--- src/rtl/rca_word_sequencer.sv ---
// Wide-word adder that reuses one 8-bit ripple-carry adder, one byte per clock,
// least-significant byte first, with the inter-byte carry held in a register.

module RippleCarryAdder_8bit (
  input  logic [7:0] a,
  input  logic [7:0] b,
  input  logic       c_in,
  output logic [7:0] sum,
  output logic       c_out
);
  logic c;

  always_comb begin
    c   = c_in;
    sum = 8'd0;
    for (int i = 0; i < 8; i++) begin
      sum[i] = a[i] ^ b[i] ^ c;
      c      = (a[i] & b[i]) | (c & (a[i] ^ b[i]));
    end
    c_out = c;
  end
endmodule

module rca_word_sequencer #(
  parameter int WORDS = 4
) (
  input  logic                 clk,
  input  logic                 rst,
  input  logic                 start,
  input  logic [8*WORDS-1:0]   in1,
  input  logic [8*WORDS-1:0]   in2,
  input  logic                 c_in,
  output logic                 busy,
  output logic                 done,
  output logic [8*WORDS-1:0]   sum,
  output logic                 c_out,
  output logic                 overflow,
  output logic [1:0]           state_dbg
);
  localparam int W  = 8 * WORDS;
  localparam int IW = (WORDS > 1) ? $clog2(WORDS) : 1;

  typedef enum logic [1:0] {
    IDLE = 2'd0,
    RUN  = 2'd1,
    DONE = 2'd2
  } state_t;

  state_t          state_q;
  state_t          state_d;
  logic [IW-1:0]   idx_q;
  logic            carry_q;
  logic [W-1:0]    a_q;
  logic [W-1:0]    b_q;
  logic [W-1:0]    part_q;
  logic [W-1:0]    part_next;
  logic [7:0]      add_sum;
  logic            add_co;
  logic            last;
  logic            accept;

  // Handshake: start is taken on a rising edge whenever busy=0 (IDLE or DONE);
  // done pulses for one cycle when sum/c_out/overflow become valid, and start
  // seen while busy=1 is dropped without touching the latched operands.
  assign accept    = start && (state_q != RUN);
  assign last      = (idx_q == IW'(WORDS - 1));
  assign state_dbg = state_q;

  RippleCarryAdder_8bit u_add (
    .a     (a_q[8*idx_q +: 8]),
    .b     (b_q[8*idx_q +: 8]),
    .c_in  (carry_q),
    .sum   (add_sum),
    .c_out (add_co)
  );

  // The completing cycle must see its own byte, so the result is taken from here.
  always_comb begin
    part_next = part_q;
    part_next[8*idx_q +: 8] = add_sum;
  end

  always_ff @(posedge clk or posedge rst) begin
    if (rst) state_q <= IDLE;
    else     state_q <= state_d;
  end

  always_comb begin
    state_d = state_q;
    case (state_q)
      IDLE:    if (start) state_d = RUN;
      RUN:     if (last)  state_d = DONE;
      DONE:    state_d = start ? RUN : IDLE;
      default: state_d = IDLE;
    endcase
  end

  always_comb begin
    busy = (state_q == RUN);
    done = (state_q == DONE);
  end

  always_ff @(posedge clk or posedge rst) begin
    if (rst) begin
      idx_q    <= '0;
      carry_q  <= 1'b0;
      a_q      <= '0;
      b_q      <= '0;
      part_q   <= '0;
      sum      <= '0;
      c_out    <= 1'b0;
      overflow <= 1'b0;
    end else if (accept) begin
      a_q     <= in1;
      b_q     <= in2;
      carry_q <= c_in;
      idx_q   <= '0;
    end else if (state_q == RUN) begin
      part_q  <= part_next;
      carry_q <= add_co;
      if (last) begin
        sum      <= part_next;
        c_out    <= add_co;
        overflow <= (a_q[W-1] == b_q[W-1]) && (part_next[W-1] != a_q[W-1]);
      end else begin
        idx_q <= idx_q + 1'b1;
      end
    end
  end
endmodule
--- config.mk ---
export PLATFORM = ihp-sg13g2
export DESIGN_NAME = rca_word_sequencer
export DESIGN_NICKNAME = d
export VERILOG_FILES = /design/src/rtl/rca_word_sequencer.sv
export SDC_FILE = /design/constraint.sdc
export NUM_CORES = 1
export LEC_CHECK = 0
export BUFFER_PORTS_ARGS = -buffer_cell sg13g2_buf_1
export CAP_MARGIN = 30
export CORE_MARGIN = 24
export CORE_UTILIZATION = 50
export CTS_BUF_LIST = sg13g2_buf_8
export DETAILED_ROUTE_END_ITERATION = 6
export HOLD_SLACK_MARGIN = 0.05
export PLACE_DENSITY = 0.73
export SETUP_SLACK_MARGIN = 0.5
export SYNTH_ARGS = -nofsm -noshare
export SYNTH_HDL_FRONTEND = slang
export SYNTH_SLANG_ARGS = --single-unit
--- constraint.sdc ---
create_clock -name clk -period 5.76 [get_ports clk]
set_input_delay 1.152 -clock clk [delete_from_list [all_inputs] [get_ports clk]]
set_output_delay 1.152 -clock clk [all_outputs]
set_load 0.01 [all_outputs]
==> flow_summary.toml, run 1 <==
[synthesis]
netlist_instances = 374
syn-num-nets = 442
synth_comb_area_leader = "multiplexers"
syn_area_mm2 = 0.0100
ys_warn_count = 1
synth_compound_area_share_pct = 3.07
avgSynthCellArea_um2 = 26.8
synth-simple-area-share_pct = 3.40
ys_ff_latch = 127
synth_mux_area_share_pct = 26.1
yosysSeqAreaShare_pct = 62.0
ys_types = 25
synth_xor_area_share_pct = 2.46

[detailed_routing]
drc_errors = 0
drt-total-wl_mm = 17.5
metal4_length_um = 126
vias_per_cell = 6.11
metal3_length_mm = 8.46
wl_per_cell_um = 31.8
first_iter_violations = 140
drtPass1Iterations = 4
via_count = 3365
wl_metal2_mm = 8.93
detail-route-antenna-nets = 0

[floorplanning]
chipWidth_um = 190
io_pins = 106
taps = 0
dieArea_mm2 = 0.0360
die_h_um = 190
rows = 36
core_region_area_mm2 = 0.0193
initial_core_util_pct = 52.1

[hold_path]
min_path_type = "reg -> reg"

[timing]
min_period_ns = 2.48
tns_ns = 0
hold_viol = 0
rsz0062_at_grt = "no"
setup_viol = 0
skew_ns = 0.00956
relSlewSlack_pct = 83.9
drv_fanout = 1
clock.fmax_mhz = 403
worst_pin_slew_ns = 0.404
fin_crit_sh_pct = 43.1
slew_violations = 0

[finish]
drive_gt1_share_pct = 9.07
final_cell_area_mm2 = 0.0120
nNetsFinal = 620
antenna_cells = 0
area_growth_pct = 20.0

[global_routing]
grt_pass1_wl_mm = 27.3
grt.overflow.total = 0
grtUsageTotal_pct = 6.70
grt_pass1_vias = 3839
busiest_layer = "Metal2"
antenna_found_initial = 0
use_metal4_pct = 0
grt_max_degree = 17
grt.metal2_usage_pct = 15.6
metal3_usage_pct = 11.6

[worst_setup_path]
worst-setup-path-type = "reg -> reg"
worstPathMaxFanout = 8
critPathRequiredTime_ns = 5.93
arrival_ns = 2.65
cp-end-kind = "flop"
critPathLaunchType = "flop"

[cts]
clk_latency_ns = 0.30
cts_max_level = 5
cts_hold_buffers = 0
ctsResizeCount = 0
cts_setup_buffers = 0
cts_made_buffers = 49
tritoncts_num_sinks = 127
root_buffer = "buf_8"
path_clk_slew_ns = 0.02
clockBufferDepth = 3
cts_tree = "done"

[placed_design]
gp_congestion = 0.532
placed_area_mm2 = 0.0109
dp_hpwl_mm = 13.6
io_buffers = 105

[status]
status = "finished with violations"
violations = "fanout limit"

[job]
maxCapViolCount = 0
[logic make-up (layout without fill, tap and decap cells)]
| logic type | Yosys count | in the layout |
|---|---|---|
| muxes | 127 | 127 |
| DFF | 127 | 127 |
| and+or+nand+nor | 41 | 41 |
| buffers and inverters | 32 | 209 |
| AOI/OAI and AO/OA | 30 | 30 |
| xor gates and xnor gates | 17 | 17 |
[cells in the mapped netlist]
library cell  number  area, µm²
inv_1             11       59.9
nor2b_1            2       18.1
nor3_1             2       18.1
and2_1             3       27.2
a21o_1             6       76.2
a22oi_1            2       21.7
o21ai_1            9       81.6
or4_1              1       14.5
nand3_1            4       36.3
nor2_1            13       94.3
nor2_2             1       10.9
buf_1             17        123
nand4_1            1       10.9
buf_2              2       18.1
nand3b_1           1       12.7
a21oi_1           11       99.8
xnor2_1           13        189
buf_16             2       90.7
mux2_1           111       2010
a221oi_1           2       29.0
mux4_1            16        610
nand2b_1           2       18.1
dfrbpq_1         127       6220
xor2_1             4       58.1
nand2_1           11       79.8
[flip-flops by register name, summed over array words and instances, names as in the netlist]
signal / cells
a_q: 32
b_q: 32
sum: 32
part_q: 24
idx_q: 2
state_dbg: 2
c_out: 1
carry_q: 1
overflow: 1
[worst max-delay path: stages, from the launching register on]
cell and delay [ns]:
dfrbpq_1 0.42, buf_1 0.42, mux4_1 0.40, o21ai_1 0.15
a221oi_1 0.14, o21ai_1 0.25, a21oi_1 0.12, nor2_1 0.09
xnor2_1 0.23, mux2_1 0.16
[cell usage in the layout (no fill, tap or decap), types with 11 or more instances in the layout]
cell type	instances
buf_1	148
buf_8	49
mux4_1	16
xnor2_1	13
dfrbpq_1	127
nand2_1	11
a21oi_1	11
inv_1	12
nor2_1	13
mux2_1	111
[layer usage]
metal,vias up,part of all wire (%)
Metal1,1815,-
Metal2,1530,51
Metal3,20,48
Metal4,0,0.72
Metal5,-,0
[cell type report]
| type | count | area (µm²) |
|---|---|---|
| clock buffers | 49 | 1160 |
| clock inverters | 1 | 5.44 |
| fillers | 879 | 7230 |
| inverters | 11 | 59.9 |
| multi-input cells | 215 | 3520 |
| flip-flops and latches | 127 | 6220 |
| repair buffers | 148 | 1070 |
[worst paths after layout]
check / from / end / slack [ns] / depth (start not counted)
setup / recovery: idx_q[0]$_DFFE_PP0P_ / part_q[22]$_DFFE_PP0P_ / 3.28 / 9
hold / removal: part_q[21]$_DFFE_PP0P_ / part_q[21]$_DFFE_PP0P_ / 0.29 / 2
setup reg to reg: idx_q[0]$_DFFE_PP0P_ / part_q[22]$_DFFE_PP0P_ / 3.28 / 9
hold reg to reg: part_q[21]$_DFFE_PP0P_ / part_q[21]$_DFFE_PP0P_ / 0.29 / 2
max in group asynchronous: rst / sum[12]$_DFFE_PP0P_ / 3.45 / 7
min in group asynchronous: rst / part_q[2]$_DFFE_PP0P_ / 1.17 / 2
[through the flow]
step | setup slack, ns | utilization, % | hold WS (ns) | instances
after global routing | 3.09 | 62.5 | 0.305 | 551
after floorplan | 2.23 | - | 0.262 | 374
final | 3.28 | 62.5 | 0.286 | 551
after global placement | 3.19 | 56.4 | 0.276 | 501
after CTS | 3.26 | 62.5 | 0.291 | 551
after detailed placement | 3.14 | 56.4 | 0.283 | 501
Power of run 1 is not shown: default switching activity piles up to over one toggle a cycle in this logic, so the estimate is an artifact.
==> run 2, diff against run 1 <==
--- a/config.mk
+++ b/config.mk
@@ -5,6 +5,7 @@
 export SDC_FILE = /design/constraint.sdc
 export NUM_CORES = 1
 export LEC_CHECK = 0
+export ABC_AREA = 1
 export BUFFER_PORTS_ARGS = -buffer_cell sg13g2_buf_1
 export CAP_MARGIN = 30
 export CORE_MARGIN = 24
@@ -12,7 +13,7 @@
 export CTS_BUF_LIST = sg13g2_buf_8
 export DETAILED_ROUTE_END_ITERATION = 6
 export HOLD_SLACK_MARGIN = 0.05
-export PLACE_DENSITY = 0.73
+export PLACE_DENSITY = 0.72
 export SETUP_SLACK_MARGIN = 0.5
 export SYNTH_ARGS = -nofsm -noshare
 export SYNTH_HDL_FRONTEND = slang
==> constraint.sdc (replaced) <==
create_clock -name clk -period 2.35 [get_ports clk]
set_input_delay 0.47 -clock clk [delete_from_list [all_inputs] [get_ports clk]]
set_output_delay 0.47 -clock clk [all_outputs]
set_load 0.01 [all_outputs]
==> flow_summary.toml, run 2 <==
[synthesis]
ys_ff_latch = 128
synth_top_area_share_pct = 58.2
avgSynthCellArea_um2 = 19.1
synth_top_area_cell = "dfrbpq_1"
ys_types = 29
yosysSeqAreaShare_pct = 58.2
synth_area_leaders = "dfrbpq_1 (58%), mux2_1 (9.6%), nand2_1 (4.9%), a21oi_1 (4.7%), o21ai_1 (3.5%)"
synthTopCellsByCount = "dfrbpq_1 (128), nand2_1 (73), mux2_1 (57)"
netlist_instances = 563
syn_area_mm2 = 0.0108
ys_warn_count = 1
syn-num-nets = 631
synth.most_common_cell = "dfrbpq_1"
ys.flop_type = "dfrbpq_1"

[status]
violations = "fanout limit"
status = "finished with violations"

[timing]
skew_ns = 0.00729
fin_crit_sh_pct = 82.8
setup_viol = 0
tns_ns = 0
hold_viol = 0
worst_pin_slew_ns = 0.355
clock.fmax_mhz = 514
rsz0062_at_grt = "yes"
slew_violations = 0
relSlewSlack_pct = 85.8
drv_fanout = 1
min_period_ns = 1.95

[floorplanning]
chipWidth_um = 195
io_pins = 106
rows = 38
core_region_area_mm2 = 0.0210
dieArea_mm2 = 0.0379
initial_core_util_pct = 51.2
die_h_um = 195
taps = 0

[hold_path]
hold_depth = 2
worstHoldStart = "sum[28]$_DFFE_PP0P_"
min_path_type = "reg -> reg"
whs_endpoint = "sum[28]$_DFFE_PP0P_"

[worst_setup_path]
cp_top_family = "simple AND/OR/NAND/NOR gates"
critPathBufInv = 4
cp_slowest_cell = "dfrbpq_2"
timing.rr.end = "sum[6]$_DFFE_PP0P_"
cpMostUsedCell = "nand2_2"
reg2reg_slack_ns = 0.40
r2r_cells = 20
critPathRequiredTime_ns = 2.52
slowest_delay_ns = 0.24
critPathLaunchType = "flop"
path_cells = "nor2_2, buf_8, buf_8, nand2_1, o21ai_1, a221oi_1, xor2_1, nand2_2, nand2_2, nand2_2, nand2_2, nand2_2, nand2_2, nand2_2, nand2_2, xor2_1, buf_2, buf_1, a21oi_2, o21ai_1"
timing.rr.start = "idx_q[1]$_DFFE_PP0P_"
worstPathMaxFanout = 5
worst-setup-path-type = "reg -> reg"
cp-end-kind = "flop"
path_depth = 20
arrival_ns = 2.12

[cts]
cts_hold_buffers = 0
cts_tree = "done"
root_buffer = "buf_8"
path_clk_slew_ns = 0.02
clk_latency_ns = 0.30
cts_max_level = 5
clockBufferDepth = 3
cts_made_buffers = 49
tritoncts_num_sinks = 128

[placed_design]
dp_hpwl_mm = 16.3
io_buffers = 105
gp_congestion = 0.535

[finish]
drive_gt1_share_pct = 15.5
antenna_cells = 0
area_growth_pct = 22.4
top_regs = "a_q x32, b_q x32, sum x32"
mostFrequentLayoutCells = "buf_1 (175), dfrbpq_1 (126), nand2_1 (68)"
final_common_cell = "buf_1"
nNetsFinal = 845

[detailed_routing]
drtPass1Iterations = 4
drt-total-wl_mm = 21.8
first_iter_violations = 176
detail-route-antenna-nets = 0
via_count = 4680
drc_errors = 0
vias_per_cell = 6.04
wl_per_cell_um = 28.2

[global_routing]
antenna_found_initial = 0
grt_max_degree = 17
grt_pass1_vias = 4956
grtUsageTotal_pct = 7.64
grt_pass1_wl_mm = 33.5
grt.overflow.total = 0

[job]
maxCapViolCount = 0
run 2: kinds of logic after synthesis:
family	synth area share [%]
AOI/OAI and AO/OA	10.7
xor gates and xnor gates	1.75
and+or+nand+nor	14.0
muxes	9.60
buffers and inverters	5.83
DFF	58.2
run 2: layout make-up:
type	count	area, µm²
timing repair buffer	196	1620
clock buffer	49	1160
multi-input combinational	374	3970
sequential	128	6270
fill	1051	7840
inverter	28	169
run 2: through the flow:
stage          utilization, %  instances  hold slack (ns)  setup WS, ns  instance area, µm²
3_5_place_dp             55.1        703            0.277         0.179               11600
4_1_cts                  61.8        768            0.284         0.507               13000
5_1_grt                  62.7        775            0.297         0.253               13200
6_report                 62.7        775            0.281         0.404               13200
2_1_floorplan               -        563            0.266         0.551               10800
3_3_place_gp             55.1        703            0.273         0.321               11600
run 2: worst reg2reg max path, stage by stage (launching register included):
cell	delay, ns
dfrbpq_2	0.24
nor2_2	0.10
buf_8	0.10
buf_8	0.07
nand2_1	0.04
o21ai_1	0.06
a221oi_1	0.14
xor2_1	0.21
nand2_2	0.08
nand2_2	0.05
nand2_2	0.04
nand2_2	0.05
nand2_2	0.05
nand2_2	0.04
nand2_2	0.05
nand2_2	0.05
xor2_1	0.10
buf_2	0.13
buf_1	0.09
a21oi_2	0.06
o21ai_1	0.08
run 2: what timing repair did:
action | CTS | global route
endpoints found under the setup margin | 38 | 50
pin swaps | 7 | 11
setup buffers | 16 | 7
resized for setup | 20 | 21
cloned | 0 | 0
hold endpoints to repair | 0 | 0
run 2: worst max-delay path by stage:
stage / endpoint / start / slack, ns
CTS: sum[15]$_DFFE_PP0P_ / idx_q[1]$_DFFE_PP0P_ / 0.51
finish: sum[6]$_DFFE_PP0P_ / idx_q[1]$_DFFE_PP0P_ / 0.40
floorplan: a_q[0]$_DFFE_PP0P_ / rst / 0.55
global placement: sum[5]$_DFFE_PP0P_ / idx_q[1]$_DFFE_PP0P_ / 0.32
global route: sum[14]$_DFFE_PP0P_ / idx_q[1]$_DFFE_PP0P_ / 0.25
detailed placement: sum[14]$_DFFE_PP0P_ / idx_q[1]$_DFFE_PP0P_ / 0.18
run 2: metal layers:
layer | track usage (%) | vias up | routed length, µm
Metal5 | 0 | - | 0
Metal4 | 0.0688 | 0 | 443
Metal3 | 12.6 | 66 | 10100
Metal2 | 18.5 | 2190 | 11300
Metal1 | - | 2424 | -
Power of run 2 is left out for the same reason.
==> run 3, diff against run 2 <==
==> constraint.sdc (replaced) <==
create_clock -name clk -period 1.9 [get_ports clk]
set_input_delay 0.38 -clock clk [delete_from_list [all_inputs] [get_ports clk]]
set_output_delay 0.38 -clock clk [all_outputs]
set_load 0.01 [all_outputs]
==> flow_summary.toml, run 3 (same netlist as run 2, synthesis figures left out) <==
[status]
status = "finished with violations"
violations = "fanout limit, setup timing"

[timing]
hold_viol = 0
worst_pin_slew_ns = 0.232
drv_fanout = 1
hold_slack_ns = 0.246
fin_ws_ns = -0.000838
relSlewSlack_pct = 90.7
min_period_ns = 1.90
fin_crit_sh_pct = 100
slew_violations = 0
setup_viol = 1
clock.fmax_mhz = 526
rsz0062_at_grt = "yes"
skew_ns = 0.00514

[placed_design]
io_buffers = 105
gp_congestion = 0.533
placed_area_mm2 = 0.0117
dp_hpwl_mm = 16.5

[global_routing]
grt_pass1_vias = 5024
grt_max_degree = 17
grtUsageTotal_pct = 7.61
grt_pass1_wl_mm = 33.4
grt.overflow.total = 0
antenna_found_initial = 0

[finish]
antenna_cells = 0
final_common_cell = "buf_1"
mostFrequentLayoutCells = "buf_1 (179), dfrbpq_1 (126), nand2_1 (63)"
area_growth_pct = 25.3
top_regs = "a_q x32, b_q x32, sum x32"
final_cell_area_mm2 = 0.0135
nNetsFinal = 863
drive_gt1_share_pct = 20.5

[worst_setup_path]
critPathLaunchType = "flop"
worst-setup-path-type = "reg -> reg"
r2r_cells = 22
timing.rr.start = "idx_q[1]$_DFFE_PP0P_"
cp-end-kind = "flop"
worstPathMaxFanout = 5
arrival_ns = 2.08
critPathRequiredTime_ns = 2.07
reg2reg_slack_ns = -0.0008
timing.rr.end = "part_q[23]$_DFFE_PP0P_"

[cts]
cts_max_level = 5
cts_made_buffers = 49
tritoncts_num_sinks = 128
root_buffer = "buf_8"
cts_hold_buffers = 0
clockBufferDepth = 3
clk_latency_ns = 0.30
cts_tree = "done"
path_clk_slew_ns = 0.03

[detailed_routing]
wl_metal2_mm = 11.7
detail-route-antenna-nets = 0
via_count = 4768
drtPass1Iterations = 4
metal4_length_um = 504
first_iter_violations = 173
drt-total-wl_mm = 22.0
drc_errors = 0
wl_per_cell_um = 27.8
vias_per_cell = 6.01
metal3_length_mm = 9.82

[hold_path]
worstHoldStart = "in2[25]"
whs_endpoint = "b_q[25]$_DFFE_PP0P_"
hold_depth = 3
min_path_type = "in -> reg"

[floorplanning]
core_region_area_mm2 = 0.0210
initial_core_util_pct = 51.2
chipWidth_um = 195
rows = 38
dieArea_mm2 = 0.0379
die_h_um = 195
io_pins = 106
taps = 0

[job]
maxCapViolCount = 0
## run 3: worst max path at each step
| stage | from | endpoint | slack [ns] | depth (start not counted) |
|---|---|---|---|---|
| 2_1_floorplan | idx_q[1]$_DFFE_PP0P_ | part_q[15]$_DFFE_PP0P_ | 0.22 | 22 |
| 3_3_place_gp | idx_q[0]$_DFFE_PP0P_ | sum[22]$_DFFE_PP0P_ | 0.05 | 18 |
| 3_5_place_dp | idx_q[0]$_DFFE_PP0P_ | sum[14]$_DFFE_PP0P_ | -0.04 | 18 |
| 4_1_cts | idx_q[1]$_DFFE_PP0P_ | sum[7]$_DFFE_PP0P_ | 0.09 | 21 |
| 5_1_grt | idx_q[1]$_DFFE_PP0P_ | part_q[23]$_DFFE_PP0P_ | -0.13 | 21 |
| 6_report | idx_q[1]$_DFFE_PP0P_ | part_q[23]$_DFFE_PP0P_ | -0.0008 | 22 |
## run 3: area by class of cell
cell class	count	area, µm²
Fill cell	1019	7530
Sequential cell	128	6270
Multi-Input combinational cell	374	4110
Timing Repair Buffer	214	1780
Clock buffer	49	1160
Inverter	28	174
Clock inverter	1	5.44
## run 3: per-stage QoR
step	setup slack (ns)	std cells	TNS, ns	utilization (%)
after detailed placement	-0.0355	714	-0.216	55.9
final	-0.000838	794	-0.000838	64.2
after global routing	-0.130	794	-1.93	64.2
after floorplan	0.217	563	0	-
after CTS	0.0939	787	0	63.2
after global placement	0.0470	714	0	55.9
## run 3: metal layers
layer / global-route usage [%] / up-vias / part of all wire [%]
Metal1: - / 2474 / -
Metal2: 18.8 / 2206 / 53
Metal3: 12.3 / 88 / 45
Metal4: 0.0803 / 0 / 2.3
Metal5: 0 / - / 0
## run 3: what timing repair did
action                     CTS  global route
setup buffers               23             7
resized for setup           32            36
setup endpoints to repair   59            60
pin swaps                   12            15
## run 3: critical path: stages, from the launching register on
cell and delay [ns]:
dfrbpq_2 0.24, nor2_2 0.15, buf_8 0.12, nand2_1 0.05
o21ai_1 0.04, nor2_1 0.05, nand2_1 0.05, nand2_2 0.06
o21ai_1 0.17, nand2_2 0.09, nand2_2 0.05, nand2_2 0.05
nand2_2 0.04, nand2_2 0.05, nand2_2 0.04, nand2_2 0.05
nand2_2 0.05, nand2_2 0.06, nand2_2 0.04, nand2_2 0.05
and2_2 0.14, a21oi_2 0.10, a21oi_2 0.07
Power of run 3 is left out for the same reason.
